--- config.mk ---
export PLATFORM = ihp-sg13g2
export DESIGN_NAME = mult_seq_flat
export DESIGN_NICKNAME = d
export VERILOG_FILES = /design/src/rtl/mult_seq_if.sv /design/src/rtl/mult_seq.sv /design/src/flat_wrapper.sv
export SDC_FILE = /design/constraint.sdc
export NUM_CORES = 1
export LEC_CHECK = 0
export BUFFER_PORTS_ARGS = -buffer_cell sg13g2_buf_2
export CAP_MARGIN = 10
export CORE_UTILIZATION = 40
export CTS_CLUSTER_SIZE = 7
export DETAILED_ROUTE_END_ITERATION = 10
export SETUP_SLACK_MARGIN = 0.3
export SLEW_MARGIN = 20
export SYNTH_ARGS = -nofsm -noshare
export SYNTH_HDL_FRONTEND = slang
export SYNTH_SLANG_ARGS = --single-unit
--- constraint.sdc ---
create_clock -name clk -period 1.6 [get_ports clk]
set_input_delay 0.24 -clock clk [delete_from_list [all_inputs] [get_ports clk]]
set_output_delay 0.24 -clock clk [all_outputs]
set_load 0.1 [all_outputs]
--- src/rtl/mult_seq_if.sv ---
// Operand/product handshake bundle for the sequential signed multiplier.
// The master drives operands and out_ready. The slave is the multiplier, which returns
// in_ready, out_valid and the product.
interface mult_seq_if #(
    parameter int unsigned WIDTH = 8
);
    logic                      in_valid;
    logic                      in_ready;
    logic signed [WIDTH-1:0]   a;
    logic signed [WIDTH-1:0]   b;
    logic                      out_valid;
    logic                      out_ready;
    logic signed [2*WIDTH-1:0] product;

    modport master (
        output in_valid, a, b, out_ready,
        input  in_ready, out_valid, product
    );

    modport slave (
        input  in_valid, a, b, out_ready,
        output in_ready, out_valid, product
    );
endinterface

--- src/rtl/mult_seq.sv ---
// Sequential signed multiplier. It uses radix-2 shift-add on operand magnitudes and adds
// one partial product per cycle.
// The sign is re-applied with a full-width two's complement negation, so a zero result
// stays +0.
// Optional macro MULT_EARLY_TERM_EN: CALC ends as soon as the remaining multiplier bits
// are all zero, and a final alignment shift then gives the correct product.
module mult_seq #(
    parameter int unsigned WIDTH = 8
) (
    input logic       clk,
    input logic       rst_n,
    mult_seq_if.slave bus
);
    localparam int unsigned PW = 2 * WIDTH;
    localparam int unsigned CW = (WIDTH > 1) ? $clog2(WIDTH) : 1;

    typedef enum logic [1:0] {StIdle, StCalc, StDone} state_e;

    state_e          state_q;
    logic [WIDTH-1:0] mcand_q;
    logic [WIDTH-1:0] mplier_q;
    logic [PW-1:0]    acc_q;
    logic [CW-1:0]    cnt_q;
    logic             sign_q;
    logic             in_ready_q;
    logic             out_valid_q;
    logic [PW-1:0]    product_q;

    logic [WIDTH-1:0] a_mag;
    logic [WIDTH-1:0] b_mag;
    logic [WIDTH:0]   upper_sum;
    logic [PW-1:0]    acc_step;
    logic [WIDTH-1:0] mplier_step;
    logic             last_step;
    logic [PW-1:0]    result_mag;
    logic [PW-1:0]    product_d;

    // Operand magnitudes; -(-2^(WIDTH-1)) wraps to 2^(WIDTH-1), which is still correct unsigned
    always_comb begin
        a_mag = bus.a[WIDTH-1] ? -bus.a : bus.a;
        b_mag = bus.b[WIDTH-1] ? -bus.b : bus.b;
    end

    // One shift-add step, with the carry out of the upper half shifted back in
    always_comb begin
        upper_sum   = {1'b0, acc_q[PW-1:WIDTH]} + (mplier_q[0] ? {1'b0, mcand_q} : '0);
        acc_step    = {upper_sum, acc_q[WIDTH-1:1]};
        mplier_step = mplier_q >> 1;
`ifdef MULT_EARLY_TERM_EN
        last_step   = (cnt_q == CW'(WIDTH - 1)) || (mplier_step == '0);
        // Apply the right shifts that the skipped steps would have performed
        result_mag  = acc_step >> (CW'(WIDTH - 1) - cnt_q);
`else
        last_step   = (cnt_q == CW'(WIDTH - 1));
        result_mag  = acc_step;
`endif
        product_d   = sign_q ? -result_mag : result_mag;
    end

    // Control FSM with registered handshake outputs and product
    always_ff @(posedge clk or negedge rst_n) begin
        if (!rst_n) begin
            state_q     <= StIdle;
            mcand_q     <= '0;
            mplier_q    <= '0;
            acc_q       <= '0;
            cnt_q       <= '0;
            sign_q      <= 1'b0;
            in_ready_q  <= 1'b1;
            out_valid_q <= 1'b0;
            product_q   <= '0;
        end else begin
            unique case (state_q)
                StIdle: begin
                    if (bus.in_valid && in_ready_q) begin
                        mcand_q    <= a_mag;
                        mplier_q   <= b_mag;
                        sign_q     <= bus.a[WIDTH-1] ^ bus.b[WIDTH-1];
                        acc_q      <= '0;
                        cnt_q      <= '0;
                        in_ready_q <= 1'b0;
                        state_q    <= StCalc;
                    end
                end
                StCalc: begin
                    acc_q    <= acc_step;
                    mplier_q <= mplier_step;
                    cnt_q    <= cnt_q + CW'(1);
                    if (last_step) begin
                        product_q   <= product_d;
                        out_valid_q <= 1'b1;
                        state_q     <= StDone;
                    end
                end
                StDone: begin
                    if (bus.out_ready) begin
                        out_valid_q <= 1'b0;
                        in_ready_q  <= 1'b1;
                        state_q     <= StIdle;
                    end
                end
                default: state_q <= StIdle;
            endcase
        end
    end

    assign bus.in_ready  = in_ready_q;
    assign bus.out_valid = out_valid_q;
    assign bus.product   = product_q;
endmodule

--- src/flat_wrapper.sv ---
// flat-port wrapper written by rule: the top's interface ports become plain ports
module mult_seq_flat 
#(
    parameter int unsigned WIDTH = 8
)
  (clk, rst_n, bus_in_valid, bus_a, bus_b, bus_out_ready, bus_in_ready, bus_out_valid, bus_product);
  mult_seq_if #(.WIDTH(WIDTH)) bus_i ();
  input logic clk;
  input logic rst_n;
  input wire logic [$bits(bus_i.in_valid)-1:0] bus_in_valid;
  input wire logic [$bits(bus_i.a)-1:0] bus_a;
  input wire logic [$bits(bus_i.b)-1:0] bus_b;
  input wire logic [$bits(bus_i.out_ready)-1:0] bus_out_ready;
  output wire logic [$bits(bus_i.in_ready)-1:0] bus_in_ready;
  output wire logic [$bits(bus_i.out_valid)-1:0] bus_out_valid;
  output wire logic [$bits(bus_i.product)-1:0] bus_product;
  assign bus_i.in_valid = bus_in_valid;
  assign bus_i.a = bus_a;
  assign bus_i.b = bus_b;
  assign bus_i.out_ready = bus_out_ready;
  assign bus_in_ready = bus_i.in_ready;
  assign bus_out_valid = bus_i.out_valid;
  assign bus_product = bus_i.product;
  mult_seq #(.WIDTH(WIDTH)) u_core (.clk(clk), .rst_n(rst_n), .bus(bus_i));
endmodule
==> flow_metrics.env, run 1 <==
export IMPL_syn_area_mm2=0.00582
export IMPL_fin_ws_ns=-0.128
export IMPL_rsz0062_at_grt="true"
export IMPL_leakagePower_nw=475
export IMPL_htree_levels=3
export IMPL_cap_violations=0
export IMPL_core_area_mm2=0.0141
export IMPL_synth_distinct_cells=29
export IMPL_drtIter0Drc=192
export IMPL_timing_rr_end="u_core.bus.product[14]"
export IMPL_setup_violations_final=4
export IMPL_cts_buffers=9
export IMPL_yosysWarnings=1
export IMPL_crit_path_end_kind="flip-flop"
export IMPL_hold_slack_ns=0.166
export IMPL_worstRegToRegCells=11
export IMPL_port_buffers=37
export IMPL_wl_metal3_um=4770
export IMPL_worstSetupStartpointType="flip-flop"
export IMPL_die_w_um=156
export IMPL_initial_core_util_pct=41.4
export IMPL_synth_cells=378
export IMPL_combPwrFrac_pct=47.7
export IMPL_hp_class="input pin to flip-flop"
export IMPL_crit_type="flip-flop to flip-flop"
export IMPL_powerDensity_mw_per_mm2=933
export IMPL_min_path_cells=2
export IMPL_n_fill_cell=858
export IMPL_max_clock_freq_mhz=579
export IMPL_ys_flop_type="dfrbpq_1"
export IMPL_drc=0
export IMPL_crit_required_ns=1.72
export IMPL_synth_area_per_cell_um2=15.4
export IMPL_tap_cells=0
export IMPL_clock_latency_ns=0.24
export IMPL_grt_overflow=0
export IMPL_violations="negative setup slack"
export IMPL_p_sw_w=0.00241
export IMPL_ios=38
export IMPL_fin_worst_skew_ns=0.00773
export IMPL_placed_area_mm2=0.00660
export IMPL_worst_r2r_setup_slack_ns=-0.13
export IMPL_grt_max_degree=9
export IMPL_period_needed_ns=1.73
export IMPL_yosysSeqAreaShare_pct=46.3
export IMPL_p_int_w=0.00404
export IMPL_clockPowerShare_pct=8.4
export IMPL_wl_um=10800
export IMPL_maxSlewHeadroom_pct=87.6
export IMPL_cts_sinks=55
export IMPL_drv_fanout=0
export IMPL_dieArea_mm2=0.0242
export IMPL_outcome="complete, but fails checks"
export IMPL_antenna_found_initial=0
export IMPL_min_to="u_core.state_q[1]"
export IMPL_vias=2953
export IMPL_drv_slew=0
export IMPL_worstMarginPinSlew_ns=0.310
export IMPL_first_global_vias=3120
export IMPL_final_hold_viol_count=0
export IMPL_swShare_pct=37.4
export IMPL_ir_drop_mv=15.1
export IMPL_crit_arrival_ns=1.85
export IMPL_final_layout_size_suffix_gt1_share_pct=15.3
export IMPL_metal2Wirelength_um=5860
export IMPL_crit_path_max_fanout=5
export IMPL_clk_path_buf_depth=2
export IMPL_syn2layout_area_growth_pct=18.7
export IMPL_grt_total_usage_pct=6.33
export IMPL_final_area_mm2=0.00691
export IMPL_reg2reg_from="u_core.acc_q[8]"
export IMPL_syn_nets=398
export IMPL_cts_root_buf="buf_4"
export IMPL_ctsHoldBuffers=0
export IMPL_dr_pass1_iters=4
export IMPL_avgViaCountPerCell=5.95
export IMPL_multiInputGateArea_mm2=0.00293
export IMPL_final_nets=511
export IMPL_gp_congestion=0.495
export IMPL_grt_pass1_wl_um=18100
export IMPL_synth_seq_cells=55
export IMPL_pwr_share_seq_pct=43.8
export IMPL_ant_nets=0
export IMPL_cts_tree="built"
export IMPL_period_share_pct=108
export IMPL_hold_start="bus_out_ready"
export IMPL_n_antenna_cell=0
export IMPL_seq_area_mm2=0.00270
export IMPL_clkTransAtPathRegs_ns=0.05
export IMPL_dp_hpwl_um=8660
export IMPL_wire_per_inst_um=21.8
export IMPL_dieHeight_um=156
export IMPL_route_metal4_wl_um=193
export IMPL_rows=31
==> synthesized netlist by cell type (all sizes together) (11+ instances only) <==
master | number | share of area, %
dfrbpq | 55 | 46
nand2 | 52 | 6.5
o21ai | 49 | 7.6
inv | 21 | 2.0
nor2 | 20 | 2.5
buf | 18 | 2.4
a22oi | 16 | 3.0
a21oi | 15 | 2.3
nor2b | 15 | 2.3
xor2 | 15 | 3.7
a21o | 14 | 3.1
xnor2 | 13 | 3.2
nor3 | 11 | 1.7
==> layout by cell type, fill, tap and decap left out, types with 2 or more instances in the layout <==
cell and count:
a21o_1 13, a21oi_1 13, a21oi_2 2, a221oi_1 5
a22oi_1 16, and2_1 6, and3_1 4, buf_1 75
buf_2 49, buf_4 10, dfrbpq_1 52, dfrbpq_2 3
inv_1 22, mux2_1 8, nand2_1 51, nand2b_1 5
nand3_1 10, nand4_1 2, nor2_1 18, nor2_2 2
nor2b_1 14, nor3_1 10, nor4_1 2, nor4_2 2
o21ai_1 49, or2_1 5, or3_1 4, or4_1 6
xnor2_1 13, xor2_1 15
==> final cells by class <==
class                           count  share of cell area, %
Timing Repair Buffer              120                   14.2
Multi-Input combinational cell    284                   42.5
Inverter                           21                   1.65
Clock inverter                      1                 0.0788
Sequential cell                    55                   39.1
Clock buffer                       15                   2.52
==> per-layer routing <==
layer	vias up	part of all wire (%)	global-route usage, %
Metal1	1581	-	-
Metal2	1331	54	15.7
Metal3	41	44	10.2
Metal4	0	1.8	0
Metal5	-	0	0
==> per-stage QoR <==
step / instances / util [%] / worst slack (ns) / power, W / setup TNS [ns]
final: 496 / 49.1 / -0.128 / 0.00645 / -0.340
after global routing: 496 / 49.1 / -0.260 / 0.00690 / -1.03
after CTS: 489 / 48.4 / -0.0868 / 0.00636 / -0.251
after detailed placement: 470 / 46.9 / -0.0836 / 0.00579 / -0.216
after global placement: 470 / 46.9 / -0.0654 / 0.00570 / -0.132
after floorplan: 378 / - / -0.0612 / 0.00486 / -0.0612
==> flip-flops by register name, summed over array words and instances, names as in the netlist <==
signal,flops
u_core.bus.product,16
u_core.acc_q,15
u_core.mcand_q,8
u_core.mplier_q,8
u_core.cnt_q,3
u_core.state_q,2
u_core.bus.in_ready,1
u_core.bus.out_valid,1
u_core.sign_q,1
==> logic make-up (layout without fill, tap and decap cells) <==
logic type	after synthesis	after routing	synth area share (%)
AO/OA/AOI/OAI	99	99	17.3
XOR/XNOR	28	28	6.98
buffers and inverters	39	157	4.40
flip-flops	55	55	46.3
multiplexers	9	9	2.81
AND/OR/NAND/NOR	148	148	22.2
==> power by group through the flow <==
stage	registers, W	logic, W	clock network [W]
floorplan	0.00326	0.00159	0
global placement	0.00284	0.00286	0
detailed placement	0.00286	0.00293	0
CTS	0.00282	0.00297	0.000564
global route	0.00288	0.00341	0.000612
finish	0.00283	0.00308	0.000544
==> critical path, cell delays in order (launching register included) <==
cell and delay, ns:
dfrbpq_2 0.20, and3_1 0.14, a21o_2 0.10, a221oi_1 0.07, buf_2 0.13, or2_1 0.15
and4_1 0.12, or4_1 0.25, buf_1 0.10, nor4_2 0.16, or3_1 0.13, nand3_1 0.06
==> worst max-delay path by stage <==
stage                                 start                      to  cells past startpoint
after global routing      u_core.mcand_q[0]  u_core.bus.product[15]                     10
after floorplan           u_core.mcand_q[0]  u_core.bus.product[15]                      9
after detailed placement  u_core.mcand_q[0]  u_core.bus.product[15]                     10
after global placement    u_core.mcand_q[0]  u_core.bus.product[15]                     10
final                       u_core.acc_q[8]  u_core.bus.product[14]                     11
after CTS                 u_core.mcand_q[0]  u_core.bus.product[15]                     10
==> timing repair <==
item,CTS,global route
setup buffers,3,7
setup endpoints to repair,10,23
resized for setup,4,12
pin swaps,3,4
(Power assumes the default switching activity.)
==> run 2: changes to the inputs <==
GPL_TIMING_DRIVEN = 0   (was not set)
==> flow_metrics.env, run 2 (same netlist as run 1, synthesis figures left out) <==
export IMPL_period_needed_ns=1.85
export IMPL_initial_core_util_pct=41.4
export IMPL_syn2layout_area_growth_pct=18.3
export IMPL_wl_um=11400
export IMPL_violations="negative setup slack"
export IMPL_swShare_pct=37.0
export IMPL_pwr_share_seq_pct=44.3
export IMPL_vias=2897
export IMPL_crit_path_end_kind="flip-flop"
export IMPL_final_hold_viol_count=0
export IMPL_fin_worst_skew_ns=0.00392
export IMPL_period_share_pct=115
export IMPL_combPwrFrac_pct=47.3
export IMPL_dp_cells=443
export IMPL_crit_path_max_incr_delay_ns=0.24
export IMPL_core_area_mm2=0.0141
export IMPL_final_nets=499
export IMPL_die_w_um=156
export IMPL_wire_per_inst_um=23.5
export IMPL_clockPowerShare_pct=8.4
export IMPL_crit_arrival_ns=1.96
export IMPL_crit_slowest_cell="nor4_1"
export IMPL_clkTransAtPathRegs_ns=0.05
export IMPL_largest_reg_flops=16
export IMPL_worstPathCellList="a21o_1 > a21o_2 > a221oi_1 > buf_4 > buf_8 > o21ai_1 > o21ai_1 > mux2_1 > buf_1 > nor4_1 > or3_1 > nand3_1"
export IMPL_cap_violations=0
export IMPL_min_to="u_core.state_q[1]"
export IMPL_clock_latency_ns=0.23
export IMPL_setup_violations_final=5
export IMPL_ios=38
export IMPL_grt_total_usage_pct=6.47
export IMPL_min_path_cells=2
export IMPL_grt_max_degree=9
export IMPL_avgViaCountPerCell=5.99
export IMPL_worst_path_most_repeated_cell="o21ai_1"
export IMPL_grt_overflow=0
export IMPL_p_int_w=0.00408
export IMPL_worstMarginPinSlew_ns=0.338
export IMPL_maxSlewHeadroom_pct=86.5
export IMPL_gp_congestion=0.493
export IMPL_worstSetupStartpointType="flip-flop"
export IMPL_fin_cells=484
export IMPL_ant_nets=0
export IMPL_powerDensity_mw_per_mm2=940
export IMPL_reg2reg_from="u_core.acc_q[8]"
export IMPL_drv_fanout=0
export IMPL_post_place_ws_ns=-0.395
export IMPL_drv_slew=0
export IMPL_grt_pass1_wl_um=18200
export IMPL_tap_cells=0
export IMPL_worst_r2r_setup_slack_ns=-0.25
export IMPL_cts_root_buf="buf_4"
export IMPL_crit_type="flip-flop to flip-flop"
export IMPL_crit_required_ns=1.71
export IMPL_cp_num_buf_inv=3
export IMPL_cts_tree="built"
export IMPL_drtIter0Drc=128
export IMPL_ctsHoldBuffers=0
export IMPL_dieHeight_um=156
export IMPL_rows=31
export IMPL_ir_drop_mv=9.20
export IMPL_cts_sinks=55
export IMPL_layout_commonest_cell="buf_2"
export IMPL_max_clock_freq_mhz=541
export IMPL_outcome="complete, but fails checks"
export IMPL_hp_class="input pin to flip-flop"
export IMPL_leakagePower_nw=478
export IMPL_antenna_found_initial=0
export IMPL_cts_buffers=9
export IMPL_drc=0
export IMPL_port_buffers=37
export IMPL_rsz0062_at_grt="true"
export IMPL_layout_common_cells="buf_2, nand2_1, buf_1, o21ai_1, dfrbpq_1"
export IMPL_dp_hpwl_um=8690
export IMPL_fin_ws_ns=-0.247
export IMPL_critical_path_top_delay_family="compound AO/OA/AOI/OAI gates"
export IMPL_worstRegToRegCells=12
export IMPL_clk_path_buf_depth=2
export IMPL_final_layout_size_suffix_gt1_share_pct=17.8
export IMPL_dieArea_mm2=0.0242
export IMPL_crit_path_max_fanout=5
export IMPL_timing_rr_end="u_core.bus.product[14]"
export IMPL_hold_start="bus_out_ready"
export IMPL_dr_pass1_iters=4
export IMPL_p_sw_w=0.00239
export IMPL_first_global_vias=2941
export IMPL_hold_slack_ns=0.159
export IMPL_n_fill_cell=846
export IMPL_htree_levels=3
export IMPL_n_antenna_cell=0
## run 2: worst max-delay path by stage
stage / cells past startpoint / start / slack [ns] / end
after CTS: 11 / u_core.acc_q[8] / -0.14 / u_core.bus.product[15]
after floorplan: 9 / u_core.mcand_q[0] / -0.06 / u_core.bus.product[15]
after global routing: 12 / u_core.acc_q[8] / -0.35 / u_core.bus.product[14]
after detailed placement: 11 / u_core.acc_q[9] / -0.39 / u_core.bus.product[15]
after global placement: 9 / u_core.mcand_q[0] / -0.27 / u_core.bus.product[15]
final: 12 / u_core.acc_q[8] / -0.25 / u_core.bus.product[14]
## run 2: per-layer routing
metal | GRT usage (%) | wire [um] | vias up
Metal5 | 0 | 24 | -
Metal3 | 10.4 | 5170 | 44
Metal2 | 16.0 | 5960 | 1292
Metal4 | 0 | 241 | 3
Metal1 | - | - | 1558
## run 2: cell type report
class	instances	area (um^2)	share of cell area (%)
repair buffers	90	836	12.2
clock inverters	1	5.44	0.0791
flip-flops and latches	55	2710	39.3
multi-input cells	284	2900	42.1
clock buffers	15	174	2.53
plain buffers	18	149	2.16
inverters	21	114	1.66
## run 2: timing repair
item | 4_1_cts | 5_1_grt
setup endpoints to repair | 38 | 38
pin swaps | 12 | 14
gates resized for setup | 20 | 19
setup buffers | 16 | 9
endpoints found under the hold margin | 0 | 0
## run 2: power by group through the flow
| stage | clock [W] | combinational (W) | sequential (W) |
|---|---|---|---|
| finish | 0.000543 | 0.00306 | 0.00287 |
| global route | 0.000622 | 0.00335 | 0.00292 |
| CTS | 0.000568 | 0.00288 | 0.00286 |
| detailed placement | 0 | 0.00265 | 0.00289 |
| global placement | 0 | 0.00250 | 0.00287 |
| floorplan | 0 | 0.00159 | 0.00326 |
## run 2: worst register-to-register path: cells and delay by family (launching register included)
family          cells  stage delay, ns
mux                 1            0.20
compound gates      5            0.58
simple gates        3            0.45
flops               1            0.21
buf+inv             3            0.29
## run 2: metrics by stage
step	cell area (um^2)	utilization [%]	TNS (ns)	power, W
floorplan	5840	-	-0.0612	0.00486
global placement	6170	43.9	-0.879	0.00537
detailed placement	6370	45.3	-1.51	0.00554
CTS	6740	47.9	-0.512	0.00631
global route	6880	49.0	-1.50	0.00689
finish	6880	49.0	-0.736	0.00647
==> run 3: changes to the inputs <==
ABC_AREA = 1   (was not set)
==> flow_metrics.env, run 3 <==
export IMPL_outcome="completed"
export IMPL_vias=2795
export IMPL_fin_worst_skew_ns=0.00787
export IMPL_crit_arrival_ns=1.68
export IMPL_crit_path_max_fanout=7
export IMPL_clockPowerShare_pct=7.7
export IMPL_worst_path_most_repeated_cell="nand2_2"
export IMPL_final_hold_viol_count=0
export IMPL_cts_root_buf="buf_4"
export IMPL_avgViaCountPerCell=5.85
export IMPL_synth_cells=368
export IMPL_cts_tree="built"
export IMPL_worstSetupStartpointType="flip-flop"
export IMPL_rsz0062_at_grt="true"
export IMPL_yosysWarnings=1
export IMPL_wl_um=11300
export IMPL_drv_slew=0
export IMPL_total_power_w=0.00654
export IMPL_hold_slack_ns=0.214
export IMPL_ctsHoldBuffers=0
export IMPL_clk_path_buf_depth=2
export IMPL_crit_cells=19
export IMPL_dp_hpwl_um=8170
export IMPL_clkTransAtPathRegs_ns=0.05
export IMPL_powerDensity_mw_per_mm2=1010
export IMPL_n_fill_cell=784
export IMPL_synth_distinct_cells=27
export IMPL_setup_violations_final=0
export IMPL_ios=38
export IMPL_crit_type="flip-flop to flip-flop"
export IMPL_critical_path_top_delay_family="simple AND/OR/NAND/NOR gates"
export IMPL_period_share_pct=97.5
export IMPL_grt_total_usage_pct=6.75
export IMPL_syn_area_mm2=0.00542
export IMPL_grt_pass1_wl_um=17900
export IMPL_maxSlewHeadroom_pct=89.6
export IMPL_cts_sinks=55
export IMPL_synthTopCellsByCount="o21ai_1, dfrbpq_1, inv_1"
export IMPL_syn_nets=388
export IMPL_rows=30
export IMPL_ys_flop_type="dfrbpq_1"
export IMPL_first_global_vias=2830
export IMPL_drtIter0Drc=172
export IMPL_period_needed_ns=1.56
export IMPL_leakagePower_nw=445
export IMPL_drc=0
export IMPL_worstRegToRegCells=19
export IMPL_final_nets=499
export IMPL_p_sw_w=0.00261
export IMPL_crit_slowest_cell="dfrbpq_1"
export IMPL_core_area_mm2=0.0131
export IMPL_ant_nets=0
export IMPL_fin_cells=478
export IMPL_ir_drop_mv=12.7
export IMPL_worstPathCellList="buf_8 > nand3_1 > o21ai_1 > nand2_1 > nand2_2 > nand2_2 > nand2_2 > nand2_2 > nand2_2 > nand2_2 > nand2_2 > nand2_2 > nand2_2 > nand2_2 > nand2_2 > nand2_2 > nand3_1 > nand3_1 > nand2_1"
export IMPL_p_int_w=0.00394
export IMPL_synth_largest_area_cell="dfrbpq_1"
export IMPL_worstMarginPinSlew_ns=0.262
export IMPL_wl_metal3_um=4970
export IMPL_drv_fanout=0
export IMPL_synth_seq_cells=55
export IMPL_crit_path_end_kind="flip-flop"
export IMPL_port_buffers=36
export IMPL_antenna_found_initial=0
export IMPL_combPwrFrac_pct=48.8
export IMPL_route_metal4_wl_um=452
export IMPL_cp_num_buf_inv=1
export IMPL_largest_reg_flops=16
export IMPL_grt_overflow=0
export IMPL_synth_most_common_cell="o21ai_1"
export IMPL_swShare_pct=39.8
export IMPL_dp_cells=427
export IMPL_final_layout_size_suffix_gt1_share_pct=22.4
export IMPL_hp_class="input pin to flip-flop"
export IMPL_die_w_um=151
export IMPL_yosysSeqAreaShare_pct=49.7
export IMPL_seq_area_mm2=0.00270
export IMPL_cts_buffers=9
export IMPL_synth_area_per_cell_um2=14.7
export IMPL_cap_violations=0
export IMPL_min_path_cells=4
export IMPL_dieArea_mm2=0.0229
export IMPL_layout_commonest_cell="o21ai_1"
export IMPL_n_antenna_cell=0
export IMPL_clock_latency_ns=0.24
export IMPL_tap_cells=0
export IMPL_metal2Wirelength_um=5920
export IMPL_initial_core_util_pct=41.3
export IMPL_crit_path_max_incr_delay_ns=0.20
export IMPL_wire_per_inst_um=23.7
export IMPL_crit_required_ns=1.72
export IMPL_dr_pass1_iters=4
export IMPL_grt_max_degree=9
export IMPL_max_clock_freq_mhz=641
export IMPL_pwr_share_seq_pct=43.4
export IMPL_syn2layout_area_growth_pct=19.7
export IMPL_synth_top_area_share_pct=49.7
export IMPL_synth_area_top_cells="dfrbpq_1, o21ai_1, nand2_1"
export IMPL_dieHeight_um=151
export IMPL_htree_levels=3
export IMPL_multiInputGateArea_mm2=0.00239
export IMPL_gp_congestion=0.477
export IMPL_setup_tns_ns=0
export IMPL_layout_common_cells="o21ai_1, buf_1, dfrbpq_1, buf_2, inv_1"
-- run 3: repair_timing --
| item | in CTS | in global routing |
|---|---|---|
| pin swaps | 18 | 15 |
| setup buffers | 31 | 10 |
| resized for setup | 24 | 20 |
| endpoints found under the setup margin | 29 | 43 |
-- run 3: logic make-up after synthesis --
kind of cell / count (synthesis) / share of synthesized area (%)
buf+inv: 63 / 7.13
xor+xnor: 19 / 5.09
flops: 55 / 49.7
simple gates: 133 / 20.8
compound gates: 96 / 16.6
mux: 2 / 0.670
-- run 3: layout make-up --
| cell class | count | share of cell area (%) |
|---|---|---|
| clock buffer | 9 | 2.01 |
| sequential | 55 | 41.6 |
| timing repair buffer | 100 | 13.2 |
| multi-input combinational | 250 | 36.9 |
| inverter | 50 | 4.39 |
| buffer | 13 | 1.79 |
| clock inverter | 1 | 0.0839 |
-- run 3: layer usage --
| metal | up-vias | GRT usage [%] | share of wire [%] |
|---|---|---|---|
| Metal1 | 1470 | - | - |
| Metal2 | 1253 | 16.5 | 52 |
| Metal3 | 72 | 11.0 | 44 |
| Metal4 | 0 | 0.158 | 4.0 |
| Metal5 | - | 0 | 0 |
-- run 3: through the flow --
stage | util, % | instance area [um^2] | worst slack (ns)
floorplan | - | 5420 | 0.130
global placement | 43.8 | 5750 | -0.0821
detailed placement | 45.1 | 5920 | -0.135
CTS | 48.4 | 6340 | 0.0486
global route | 49.4 | 6480 | -0.0907
finish | 49.4 | 6480 | 0.0402
-- run 3: power groups by stage --
stage	combinational [W]	sequential [W]	clock (W)
2_1_floorplan	0.00136	0.00346	0
3_3_place_gp	0.00249	0.00285	0
3_5_place_dp	0.00262	0.00287	0
4_1_cts	0.00294	0.00285	0.000519
5_1_grt	0.00348	0.00289	0.000564
6_report	0.00320	0.00284	0.000505
-- run 3: worst register-to-register path, stage delays in order (launching register included) --
cell and delay [ns]:
dfrbpq_1 0.20, buf_8 0.08, nand3_1 0.09, o21ai_1 0.14, nand2_1 0.09, nand2_2 0.05, nand2_2 0.05, nand2_2 0.04
nand2_2 0.05, nand2_2 0.04, nand2_2 0.05, nand2_2 0.04, nand2_2 0.07, nand2_2 0.05, nand2_2 0.07, nand2_2 0.05
nand2_2 0.06, nand3_1 0.05, nand3_1 0.12, nand2_1 0.05
-- run 3: worst paths after layout --
kind | from | end | slack (ns)
setup / recovery | u_core.mplier_q[0] | u_core.bus.product[15] | 0.04
hold / removal | bus_out_ready | u_core.state_q[1] | 0.21
setup reg to reg | u_core.mplier_q[0] | u_core.bus.product[15] | 0.04
hold reg to reg | u_core.bus.product[4] | u_core.bus.product[4] | 0.29
max in group asynchronous | rst_n | u_core.cnt_q[0] | 0.72
min in group asynchronous | rst_n | u_core.bus.product[13] | 0.51
